## config.mk

```make
export PLATFORM = ihp-sg13g2
export DESIGN_NAME = uart_rx_zhiwen
export DESIGN_NICKNAME = d
export VERILOG_FILES = /design/src/rtl/uart_rx_zhiwen.sv
export SDC_FILE = /design/constraint.sdc
export NUM_CORES = 1
export LEC_CHECK = 0
export ABC_AREA = 1
export BUFFER_PORTS_ARGS = -buffer_cell sg13g2_buf_2
export CORE_MARGIN = 20
export CORE_UTILIZATION = 59
export DETAILED_ROUTE_END_ITERATION = 6
export GPL_ROUTABILITY_DRIVEN = 0
export PLACE_DENSITY = 0.81
export SYNTH_ARGS = -nofsm -noshare
export SYNTH_HDL_FRONTEND = slang
export SYNTH_SLANG_ARGS = --single-unit
```

## constraint.sdc

```tcl
create_clock -name clk -period 1.61 [get_ports clk]
set_input_delay 0.161 -clock clk [delete_from_list [all_inputs] [get_ports clk]]
set_output_delay 0.161 -clock clk [all_outputs]
set_load 0.05 [all_outputs]
```

## src/rtl/uart_rx_zhiwen.sv

```systemverilog
// UART receiver with ack-packet parser for a ZhiWen fingerprint module.
// Optional macro ZHIWEN_CHKSUM_EN enables checksum comparison on SUMH/SUML.
module uart_rx_zhiwen #(
  parameter int          CLK_FREQ    = 50000000,
  parameter int          BAUD        = 57600,
  parameter logic [31:0] MOD_ADDR    = 32'hFFFFFFFF,
  parameter int          TIMEOUT_CYC = 200000,
  parameter logic [15:0] MAX_LEN     = 16'd256
) (
  input  logic        clk,
  input  logic        rst_n,
  input  logic        TX232,
  output logic [7:0]  rx_byte,
  output logic        rx_byte_vld,
  output logic        frame_err,
  output logic [7:0]  ack_pid,
  output logic [7:0]  ack_code,
  output logic [15:0] ack_len,
  output logic        pkt_done,
  output logic        pkt_err,
  output logic        busy
);

  localparam int BAUD_DIV = CLK_FREQ / BAUD;
  localparam int HALF_DIV = BAUD_DIV / 2;
  localparam int CW       = $clog2(BAUD_DIV + 1);
  localparam int TW       = $clog2(TIMEOUT_CYC + 1);
  localparam logic [CW-1:0] DIV_LAST  = CW'(BAUD_DIV - 1);
  localparam logic [CW-1:0] HALF_LAST = CW'(HALF_DIV - 1);
  localparam logic [TW-1:0] TO_LAST   = TW'(TIMEOUT_CYC - 1);

  typedef enum logic [1:0] {B_IDLE, B_START, B_DATA, B_STOP} byte_state_t;
  typedef enum logic [3:0] {
    P_HDR0, P_HDR1, P_ADDR, P_PID, P_LENH, P_LENL, P_BODY, P_SUMH, P_SUML
  } pkt_state_t;

  // Synchronizer flops reset low so a line already low at release gives no edge.
  logic sync1, sync2, sync_prev;
  logic fall;

  always_ff @(posedge clk or negedge rst_n) begin
    if (!rst_n) begin
      sync1     <= 1'b0;
      sync2     <= 1'b0;
      sync_prev <= 1'b0;
    end else begin
      sync1     <= TX232;
      sync2     <= sync1;
      sync_prev <= sync2;
    end
  end

  assign fall = sync_prev & ~sync2;

  byte_state_t     bstate, bnext;
  logic [CW-1:0]   bcnt;
  logic [2:0]      bit_idx;
  logic [7:0]      shift;
  logic            tick, bit_sample, stop_good, stop_bad;

  always_ff @(posedge clk or negedge rst_n) begin
    if (!rst_n) bstate <= B_IDLE;
    else        bstate <= bnext;
  end

  always_comb begin
    bnext = bstate;
    case (bstate)
      B_IDLE:  if (fall) bnext = B_START;
      B_START: if (tick) bnext = sync2 ? B_IDLE : B_DATA;
      B_DATA:  if (tick && bit_idx == 3'd7) bnext = B_STOP;
      B_STOP:  if (tick) bnext = B_IDLE;
      default: bnext = B_IDLE;
    endcase
  end

  always_comb begin
    tick       = 1'b0;
    bit_sample = 1'b0;
    stop_good  = 1'b0;
    stop_bad   = 1'b0;
    case (bstate)
      B_START: tick = (bcnt == HALF_LAST);
      B_DATA: begin
        tick       = (bcnt == DIV_LAST);
        bit_sample = (bcnt == DIV_LAST);
      end
      B_STOP: begin
        tick      = (bcnt == DIV_LAST);
        stop_good = (bcnt == DIV_LAST) && sync2;
        stop_bad  = (bcnt == DIV_LAST) && !sync2;
      end
      default: ;
    endcase
  end

  always_ff @(posedge clk or negedge rst_n) begin
    if (!rst_n) begin
      bcnt        <= '0;
      bit_idx     <= 3'd0;
      shift       <= 8'h00;
      rx_byte     <= 8'h00;
      rx_byte_vld <= 1'b0;
      frame_err   <= 1'b0;
    end else begin
      rx_byte_vld <= stop_good;
      frame_err   <= stop_bad;
      if (bstate == B_IDLE || tick) bcnt <= '0;
      else                          bcnt <= bcnt + 1'b1;
      if (bstate != B_DATA) bit_idx <= 3'd0;
      else if (bit_sample)  bit_idx <= bit_idx + 3'd1;
      if (bit_sample) shift <= {sync2, shift[7:1]};
      if (stop_good)  rx_byte <= shift;
    end
  end

  pkt_state_t     pstate, pnext;
  logic [1:0]     addr_idx;
  logic           addr_bad;
  logic [7:0]     addr_exp;
  logic [7:0]     pid_r, code_r, len_hi;
  logic [15:0]    len_r, len_val, body_cnt;
  logic           first_body;
  logic [TW-1:0]  to_cnt;
  logic           frame_abort, to_fire, addr_fail, len_fail, sum_fail, sum_ok;
  logic           done_set, err_set;

  assign len_val = {len_hi, rx_byte};

`ifdef ZHIWEN_CHKSUM_EN
  logic [15:0] sum;
  logic [7:0]  sum_hi;

  always_ff @(posedge clk or negedge rst_n) begin
    if (!rst_n) begin
      sum    <= 16'h0000;
      sum_hi <= 8'h00;
    end else if (rx_byte_vld) begin
      case (pstate)
        P_PID:                  sum    <= {8'h00, rx_byte};
        P_LENH, P_LENL, P_BODY: sum    <= sum + {8'h00, rx_byte};
        P_SUMH:                 sum_hi <= rx_byte;
        default: ;
      endcase
    end
  end

  assign sum_ok = (sum == {sum_hi, rx_byte});
`else
  assign sum_ok = 1'b1;
`endif

  always_ff @(posedge clk or negedge rst_n) begin
    if (!rst_n) pstate <= P_HDR0;
    else        pstate <= pnext;
  end

  always_comb begin
    pnext = pstate;
    if (frame_abort || to_fire) begin
      pnext = P_HDR0;
    end else if (rx_byte_vld) begin
      case (pstate)
        P_HDR0: if (rx_byte == 8'hEF) pnext = P_HDR1;
        P_HDR1: begin
          if (rx_byte == 8'h01)      pnext = P_ADDR;
          else if (rx_byte != 8'hEF) pnext = P_HDR0;
        end
        P_ADDR: if (addr_idx == 2'd3) pnext = addr_fail ? P_HDR0 : P_PID;
        P_PID:  pnext = P_LENH;
        P_LENH: pnext = P_LENL;
        P_LENL: pnext = len_fail ? P_HDR0 : P_BODY;
        P_BODY: if (body_cnt == 16'd1) pnext = P_SUMH;
        P_SUMH: pnext = P_SUML;
        P_SUML: pnext = P_HDR0;
        default: pnext = P_HDR0;
      endcase
    end
  end

  // Abort sources are exclusive with the SUML byte, so done/err never coincide.
  always_comb begin
    case (addr_idx)
      2'd0:    addr_exp = MOD_ADDR[31:24];
      2'd1:    addr_exp = MOD_ADDR[23:16];
      2'd2:    addr_exp = MOD_ADDR[15:8];
      default: addr_exp = MOD_ADDR[7:0];
    endcase
    frame_abort = stop_bad && (pstate != P_HDR0);
    to_fire     = (pstate != P_HDR0) && !rx_byte_vld && (to_cnt == TO_LAST);
    addr_fail   = rx_byte_vld && (pstate == P_ADDR) && (addr_idx == 2'd3) &&
                  (addr_bad || (rx_byte != addr_exp));
    len_fail    = rx_byte_vld && (pstate == P_LENL) &&
                  ((len_val < 16'd3) || (len_val > MAX_LEN));
    sum_fail    = rx_byte_vld && (pstate == P_SUML) && !sum_ok;
    done_set    = rx_byte_vld && (pstate == P_SUML) && sum_ok && !frame_abort && !to_fire;
    err_set     = frame_abort || to_fire || addr_fail || len_fail || sum_fail;
  end

  always_ff @(posedge clk or negedge rst_n) begin
    if (!rst_n) begin
      addr_idx   <= 2'd0;
      addr_bad   <= 1'b0;
      pid_r      <= 8'h00;
      code_r     <= 8'h00;
      len_hi     <= 8'h00;
      len_r      <= 16'h0000;
      body_cnt   <= 16'h0000;
      first_body <= 1'b0;
      to_cnt     <= '0;
      pkt_done   <= 1'b0;
      pkt_err    <= 1'b0;
      ack_pid    <= 8'h00;
      ack_code   <= 8'h00;
      ack_len    <= 16'h0000;
    end else begin
      pkt_done <= done_set;
      pkt_err  <= err_set;
      if (pstate == P_HDR0 || rx_byte_vld || to_fire) to_cnt <= '0;
      else                                            to_cnt <= to_cnt + 1'b1;
      if (pstate != P_ADDR) begin
        addr_idx <= 2'd0;
        addr_bad <= 1'b0;
      end else if (rx_byte_vld) begin
        addr_idx <= addr_idx + 2'd1;
        addr_bad <= addr_bad | (rx_byte != addr_exp);
      end
      if (rx_byte_vld) begin
        case (pstate)
          P_PID:  pid_r  <= rx_byte;
          P_LENH: len_hi <= rx_byte;
          P_LENL: begin
            len_r      <= len_val;
            body_cnt   <= len_val - 16'd2;
            first_body <= 1'b1;
          end
          P_BODY: begin
            if (first_body) code_r <= rx_byte;
            first_body <= 1'b0;
            body_cnt   <= body_cnt - 16'd1;
          end
          default: ;
        endcase
      end
      if (done_set) begin
        ack_pid  <= pid_r;
        ack_code <= code_r;
        ack_len  <= len_r;
      end
    end
  end

  assign busy = (bstate != B_IDLE) || (pstate != P_HDR0);

endmodule
```

==> results.md, run 1 <==
- Status: complete, but fails checks
- Violated checks: fanout limit
- Most used cell, CP: nor3_2
- Critical path fanouts, max: 4
- Final hold viol count: 0
- Worst EP required: 1850 ps
- Post-synthesis compound-gate area fraction: 0.0906
- Worst r2r src: to_cnt[1]
- Vias in the first global route: 5563
- Via count: 5713
- DR pass1 iterations: 5
- DRT iter0 DRCs: 365
- Antenna Nets Post-Route: 0
- Pin count of the biggest net entering global routing: 17
- CP Cell Sequence: nand2_2, nor3_2, nand4_1, nor3_2, nand4_1, nor3_2, nand3_1, nand2b_2, nor2b_2
- Die X: 185 µm
- Hpwl dp: 16200 µm
- F_max: 650 MHz
- Initial Utilization: 0.614
- Cell area after placement: 13200 µm²
- R2r setup slk: 70 ps
- Yosys warnings: 1
- CP top delay family: simple AND/OR/NAND/NOR gates
- Share of the synthesized area in the top cell type: 0.601
- Endpoint class of the critical path: register
- Avg Synthesized Cell Area: 17.1 µm²
- Max-fanout violation count: 1
- # diodes: 0
- Worst-skew pair later-pin latency: 370 ps
- Final period utilization: 0.956
- Nets: 896
- Simple logic cell fraction of the synthesized area: 0.199
- Worst r2r path cells: 9
- Share of cells above drive strength 1: 0.148
- Headroom to the max-slew limit: 0.899
- Well tap count: 0
- First-pass GRT wire length: 36000 µm
- Post-synth top area cell: dfrbpq_1
- Slew Limit Fails: 0
- Drt wl/cell: 25.0 µm
- CTS clk-pin slew, worst paths: 30 ps
- Remaining DRCs: 0
- RSZ-0062 raised after global routing: true
- Lkg Pwr: 448 nW
- Crit path DAT: 1780 ps
- Final WL: 22500 µm
- PortBufs: 47
- Critical path buffer and inverter count: 0
- H-Tree Depth: 5
- Clock Tree Root: buf_8
- Design area: 14900 µm²
- TritonCTS Buffers: 49
- Area delta synth->final: 20.6%
- Area of the mapped netlist: 12400 µm²
- Die area: 34200 µm²
- Min Tclk post-route: 1540 ps
- Clock Sinks: 152
- Max cap viols: 0
- Hold WS: 194 ps
- Sequential area share after synthesis: 0.601
- Std cell rows: 37
- Die height: 185 µm
- Clock skew: 13.7 ps
- Core area: 20200 µm²
- FF-to-FF End: to_cnt[17]
- Gr ovfl total: 0
- Max VDD drop: 10.3 mV
- Yosys reg bits: 152
- Largest family of logic cells by synthesized area: simple AND/OR/NAND/NOR gates
- HP Class: input pin to async pin
- Synth Instances: 726
- Via density: 6.35
- Final setup violation count: 0
- Slowest Stage Delay on Critical Path: 200 ps
- Synth cell count leaders: dfrbpq_1 (152), nand2_1 (118), inv_1 (86), o21ai_1 (83), nor2_1 (68)
- TNS Setup: 0 ps
- Xor and xnor area share after synthesis: 0.00937
- CTS tree: built
- Clock tree buffer depth: 3
- Worst-Margin Slew: 253 ps
- Ys flop type: dfrbpq_1
- Count leader, synth: dfrbpq_1
- Top cells by area, synth: dfrbpq_1 (60%), nand2_1 (6.9%), o21ai_1 (6.1%)
- Synthesized net count: 729
- CP Class: register to register
- GRT Util Overall: 0.0903
- Ports: 48
- Slowest CP cell: nand4_1
- Multiplexer area fraction after synthesis: 0.0454
- Initial antenna violation count: 0
- Synth unique cells: 28
- Crit start category: register
- Pwr per Cell Area: 653 nW/µm²
where the power goes:
| part | switching, mW | total (mW) | internal (mW) |
|---|---|---|---|
| sequential | 0.0389 | 5.25 | 5.21 |
| combinational | 0.196 | 0.278 | 0.0817 |
| clock | 1.27 | 4.23 | 2.96 |
| total | 1.51 | 9.75 | 8.25 |
what timing repair did:
| action | in CTS | in global routing |
|---|---|---|
| setup buffers | 0 | 16 |
| hold endpoints to repair | 1 | 0 |
| endpoints found under the setup margin | 0 | 19 |
| hold buffers | 1 | 0 |
| gates resized for setup | 0 | 9 |
per-stage QoR:
| step | worst slack (ps) | utilization | std cells | total power [mW] |
|---|---|---|---|---|
| after floorplan | 70.2 | - | 726 | 5.45 |
| after global placement | 113 | 0.655 | 825 | 5.55 |
| after detailed placement | 18.5 | 0.655 | 825 | 5.57 |
| after CTS | 17.6 | 0.732 | 883 | 9.79 |
| after global routing | -59.1 | 0.740 | 899 | 10.0 |
| final | 71.5 | 0.740 | 899 | 9.75 |
sequential cells by signal, indices dropped and copies added, names as in the netlist, 10 cells and up:
register	cells
to_cnt	18
body_cnt	16
bcnt	10
ack_len	16
len_r	16
layout by cell type (no fill, tap or decap), drive strengths merged:
cell,synthesis,final
xnor2,8,8
dlygate4sd3,0,1
nor2b,3,3
buf,26,190
o21ai,83,83
nand3b,1,1
and2,2,2
mux2,31,31
nand2,120,120
a21o,3,3
nand3,27,27
nor2,74,74
a21oi,33,33
a22oi,3,3
nor4,8,8
inv,89,97
nand4,9,9
dfrbpq,152,152
and3,2,2
nor3,45,45
nand2b,7,7
cells by family (layout without fill, tap and decap cells):
group                  Yosys count  count (layout)
multiplexers                    31              31
buffers and inverters          115             288
AO/OA/AOI/OAI                  122             122
flip-flops                     152             152
AND/OR/NAND/NOR                298             298
XOR/XNOR                         8               8
area by class of cell:
class / count / area (µm²)
sequential: 152 / 7450
fill: 811 / 5260
multi-input combinational: 459 / 4290
clock buffer: 49 / 1500
timing repair buffer: 142 / 1170
inverter: 89 / 490
clock inverter: 8 / 43.5
layer usage:
metal / GRT usage / wire length [µm] / vias to the layer above
Metal5: 0 / 20 / -
Metal4: 0.00291 / 1630 / 3
Metal3: 0.121 / 8570 / 236
Metal2: 0.253 / 12200 / 2612
Metal1: - / - / 2862
worst max-delay path by stage:
stage | from | end | slack [ps] | cells after the start
6_report | to_cnt[1] | to_cnt[17] | 70 | 9
5_1_grt | to_cnt[0] | to_cnt[14] | -60 | 10
4_1_cts | to_cnt[0] | to_cnt[17] | 20 | 9
3_5_place_dp | to_cnt[0] | to_cnt[17] | 20 | 9
3_3_place_gp | to_cnt[0] | to_cnt[17] | 110 | 9
2_1_floorplan | rx_byte[1] | body_cnt[15] | 70 | 13
Note: power is estimated with default switching activity, not from simulation.
==> run 2, diff against run 1 <==
--- a/config.mk
+++ b/config.mk
@@ -7,10 +7,10 @@
 export LEC_CHECK = 0
 export ABC_AREA = 1
-export BUFFER_PORTS_ARGS = -buffer_cell sg13g2_buf_2
 export CORE_MARGIN = 20
-export CORE_UTILIZATION = 59
+export CORE_UTILIZATION = 60
 export DETAILED_ROUTE_END_ITERATION = 6
+export DONT_BUFFER_PORTS = 1
 export GPL_ROUTABILITY_DRIVEN = 0
-export PLACE_DENSITY = 0.81
+export PLACE_DENSITY = 0.8
 export SYNTH_ARGS = -nofsm -noshare
 export SYNTH_HDL_FRONTEND = slang
==> constraint.sdc (replaced) <==
create_clock -name clk -period 1.61 [get_ports clk]
set_input_delay 0 -clock clk [delete_from_list [all_inputs] [get_ports clk]]
set_output_delay 0 -clock clk [all_outputs]
set_load 0.05 [all_outputs]
==> results.md, run 2 (synthesis results as in run 1) <==
- Cell area after placement: 12600 µm²
- Endpoint class of the critical path: register
- Most used cell, CP: nor3_2
- Slew Limit Fails: 0
- Commonest cells after routing, fill and taps aside: dfrbpq_1 (151), nand2_1 (118), inv_1 (93)
- Commonest non-fill, non-tap cell in the layout: dfrbpq_1
- F_max: 660 MHz
- Fin worst setup slack: 94.1 ps
- Crit start category: register
- Final setup violation count: 0
- Worst-skew pair later-pin latency: 370 ps
- Nets: 815
- Sw power: 1.50 mW
- Crit path DAT: 1760 ps
- Antenna Nets Post-Route: 0
- Utilization after layout: 0.713
- Seq pwr share: 0.540
- Headroom to the max-slew limit: 0.869
- Remaining DRCs: 0
- Pin count of the biggest net entering global routing: 153
- Area delta synth->final: 15.4%
- Initial Utilization: 0.618
- DRT iter0 DRCs: 378
- CP top delay family: simple AND/OR/NAND/NOR gates
- Final hold viol count: 152
- Drt wl/cell: 25.9 µm
- Post-route insts no fill: 818
- CTS tree: built
- Status: complete, but fails checks
- Post-Place Cells: 750
- Worst-Margin Slew: 330 ps
- Die X: 184 µm
- Clock Sinks: 152
- CP Class: register to register
- Via density: 6.44
- # diodes: 0
- DR pass1 iterations: 4
- Slowest CP cell: dfrbpq_2
- Vias in the first global route: 5166
- Initial antenna violation count: 0
- Max cap viols: 0
- Std cell rows: 37
- Clock share of power: 0.439
- Max VDD drop: 6.96 mV
- Min Tclk post-route: 1520 ps
- Design area: 14300 µm²
- Biggest register: to_cnt
- CTS clk-pin slew, worst paths: 30 ps
- TritonCTS Buffers: 49
- Hpwl dp: 13900 µm
- Sw Share: 0.154
- Pwr per Cell Area: 680 nW/µm²
- First-pass GRT wire length: 34100 µm
- Well tap count: 0
- Critical path fanouts, max: 4
- Lkg Pwr: 468 nW
- Comb pwr share: 0.021
- Hold WS: -251 ps
- Final WL: 21200 µm
- Clock Tree Root: buf_8
- Clock tree buffer depth: 3
- Die area: 33800 µm²
- Via count: 5268
- PortBufs: 0
- Pre-CTS worst setup slack: -79.0 ps
- Violated checks: hold timing, fanout limit
- Gr ovfl total: 0
- TNS Setup: 0 ps
- P_int: 8.23 mW
- Final total power: 9.73 mW
- Max-fanout violation count: 1
- Slowest Stage Delay on Critical Path: 200 ps
- Worst r2r path cells: 11
- Core area: 20100 µm²
- Die height: 184 µm
- Ports: 48
- Levels on crit path: 11
- Cts-stage hold buffer count: 1
- Max reg flops: 18
- Critical path buffer and inverter count: 2
- CP Cell Sequence: nand2_2, nor3_2, nand4_1, buf_2, nor3_2, nand4_1, buf_2, nor3_2, nand3_1, nand2b_2, nor2b_2
- Worst EP required: 1850 ps
- H-Tree Depth: 5
- Clock skew: 11.7 ps
- GRT Util Overall: 0.0861
- Final period utilization: 0.942
- HP Class: input pin to async pin
- Share of cells above drive strength 1: 0.110
run 2: final timing paths:
check / slack [ps] / from / to
max: 90 / to_cnt[0] / to_cnt[17]
min: -250 / rst_n / bcnt[7]
max reg2reg: 90 / to_cnt[0] / to_cnt[17]
min reg2reg: 190 / sync1 / sync2
max in group asynchronous: 1760 / rst_n / len_hi[2]
min in group clk: 40 / TX232 / sync1
run 2: routing by layer:
| layer | global-route usage | part of all wire | wire, µm |
|---|---|---|---|
| Metal3 | 0.121 | 0.41 | 8760 |
| Metal2 | 0.236 | 0.54 | 11400 |
| Metal5 | 0 | 0.00071 | 15 |
| Metal4 | 0.00202 | 0.049 | 1050 |
run 2: final cells by class:
type                       instances  area (µm²)
timing repair buffer              61         519
clock inverter                     8        43.5
fill                             843        5770
sequential                       152        7450
inverter                          89         492
multi-input combinational        459        4300
clock buffer                      49        1500
run 2: worst register-to-register path, stage by stage, from the launching register on:
cell      delay (ps)
dfrbpq_2         200
nand2_2           80
nor3_2           140
nand4_1          120
buf_2            110
nor3_2           120
nand4_1          120
buf_2            120
nor3_2           100
nand3_1          140
nand2b_2          50
nor2b_2           90
run 2: power groups by stage:
stage	clock [mW]	combinational (mW)	sequential (mW)
after global routing	4.48	0.232	5.25
after floorplan	0	0.177	5.27
final	4.27	0.208	5.25
after global placement	0	0.190	5.29
after detailed placement	0	0.202	5.29
after CTS	4.29	0.207	5.25
run 2: timing repair:
item,CTS,global route
setup buffers,3,7
pin swaps,2,7
endpoints found under the setup margin,3,33
gates resized for setup,0,13
endpoints found under the hold margin,153,108
==> run 3, diff against run 2 <==
- CORE_UTILIZATION: 60 -> 43
- PLACE_DENSITY: 0.8 -> not set
==> results.md, run 3 (synthesis results as in run 1) <==
- Status: complete, but fails checks
- Violated checks: fanout limit
- Area delta synth->final: 16.7%
- Sw power: 1.51 mW
- Commonest cells after routing, fill and taps aside: dfrbpq_1 (150), nand2_1 (116), inv_1 (94)
- Std cell rows: 44
- Share of cells above drive strength 1: 0.110
- Metal3 Routed Length: 8690 µm
- GRT Util Overall: 0.0644
- Well tap count: 0
- Slowest CP cell: nand4_1
- CTS clk-pin slew, worst paths: 20 ps
- Max reg flops: 18
- Comb pwr share: 0.028
- Remaining DRCs: 0
- Max-fanout violation count: 4
- Clock share of power: 0.434
- Nets: 826
- Pin count of the biggest net entering global routing: 153
- TritonCTS Buffers: 49
- Worst-skew pair later-pin latency: 390 ps
- First-pass GRT wire length: 33400 µm
- Clock Tree Root: buf_8
- Antenna Nets Post-Route: 0
- CP Class: register to register
- Post-Place Cells: 758
- TNS Setup: 0 ps
- Final setup violation count: 0
- HP Class: input pin to register
- Clock Sinks: 152
- Initial antenna violation count: 0
- Slew Limit Fails: 0
- Critical path fanouts, max: 4
- Endpoint class of the critical path: register
- Drt wl/cell: 25.4 µm
- Min Tclk post-route: 1530 ps
- Slowest Stage Delay on Critical Path: 210 ps
- GRT Max-Usage Layer: Metal2
- Worst Hold Depth: 1
- Final WL: 21000 µm
- Post-route insts no fill: 829
- Final period utilization: 0.948
- R2r setup slk: 80 ps
- Headroom to the max-slew limit: 0.835
- CTS tree: built
- Final hold viol count: 0
- Biggest register: to_cnt
- Ports: 48
- Initial Utilization: 0.440
- Gr ovfl total: 0
- Hold Crit Endpoint: sync1
- Hpwl dp: 14500 µm
- DRT iter0 DRCs: 287
- Worst-Margin Slew: 413 ps
- # diodes: 0
- FF-to-FF End: to_cnt[17]
- P_int: 8.25 mW
- WL Metal2: 11300 µm
- Hold Path Origin: TX232
- DR pass1 iterations: 4
- Die height: 210 µm
- Worst EP required: 1850 ps
- Area of the multi-input gates: 4300 µm²
- Core area: 28200 µm²
- Routing usage on Metal4: 0.00482
- Sw Share: 0.154
- FF/Latch Area: 7450 µm²
- F_max: 655 MHz
- DR WL Metal4: 1070 µm
- Most used cell, CP: nor3_2
- PortBufs: 0
- Seq pwr share: 0.538
- Pwr per Cell Area: 674 nW/µm²
- H-Tree Depth: 5
- Via count: 5174
- Clock tree buffer depth: 3
- Commonest non-fill, non-tap cell in the layout: dfrbpq_1
- Crit path DAT: 1770 ps
- GR Util Metal2: 0.165
- CP Cell Sequence: nand2_2, nor3_2, nand4_1, nor3_2, nand4_1, buf_2, nor3_2, nand3_1, nand2b_2, nor2b_2
- Via density: 6.24
- Final-layout fill cell count: 1540
- Critical Path Source: to_cnt[1]
- Metal3 usage: 0.0958
- Lkg Pwr: 948 nW
- Max cap viols: 0
- Worst r2r src: to_cnt[1]
- Die area: 44000 µm²
- Max VDD drop: 8.61 mV
- Die X: 210 µm
- RSZ-0062 raised after global routing: true
- Crit start category: register
- Vias in the first global route: 5142
- Clock skew: 25.1 ps
- Worst r2r path cells: 10
==> run 3: power groups by stage <==
| stage | combinational, mW | clock (mW) | sequential (mW) |
|---|---|---|---|
| 5_1_grt | 0.303 | 4.47 | 5.25 |
| 3_3_place_gp | 0.198 | 0 | 5.29 |
| 4_1_cts | 0.210 | 4.28 | 5.25 |
| 6_report | 0.271 | 4.24 | 5.25 |
| 2_1_floorplan | 0.177 | 0 | 5.27 |
| 3_5_place_dp | 0.207 | 0 | 5.29 |
==> run 3: worst max-delay path by stage <==
stage | slack [ps] | cells after the start | to
global route | -40 | 10 | to_cnt[17]
detailed placement | 40 | 9 | to_cnt[17]
global placement | 120 | 9 | to_cnt[17]
CTS | 30 | 11 | body_cnt[9]
floorplan | 70 | 13 | body_cnt[15]
finish | 80 | 10 | to_cnt[17]
==> run 3: cell type report <==
cell class              count  share of cell area
clock buffers              49               0.104
clock inverters             8             0.00301
inverters                  89              0.0339
multi-input cells         459               0.297
flip-flops and latches    152               0.515
repair buffers             72              0.0475
==> run 3: worst max-delay path: cells and delay by family, from the launching register on <==
kind	cells	cell delay, ps
and+or+nand+nor	9	1120
buffers and inverters	1	110
DFF	1	190
==> run 3: what timing repair did <==
item	4_1_cts	5_1_grt
setup buffers	0	9
hold endpoints to repair	153	99
hold buffers	1	4
resized for setup	0	11
setup endpoints to repair	0	16
==> run 3: per-stage QoR <==
| step | setup slack (ps) | area (µm²) | hold slack, ps | power [mW] | utilization |
|---|---|---|---|---|---|
| 2_1_floorplan | 70.2 | 12400 | 32.2 | 5.45 | - |
| 4_1_cts | 28.6 | 14200 | -211 | 9.74 | 0.505 |
| 3_3_place_gp | 124 | 12700 | 32.4 | 5.48 | 0.450 |
| 5_1_grt | -43.0 | 14500 | 28.0 | 10.0 | 0.514 |
| 6_report | 83.5 | 14500 | 32.2 | 9.76 | 0.514 |
| 3_5_place_dp | 41.2 | 12700 | 32.4 | 5.50 | 0.450 |
==> run 3: routing by layer <==
layer,vias up,share of wire
Metal5,-,0
Metal4,0,0.051
Metal3,125,0.41
Metal2,2337,0.54
Metal1,2712,-
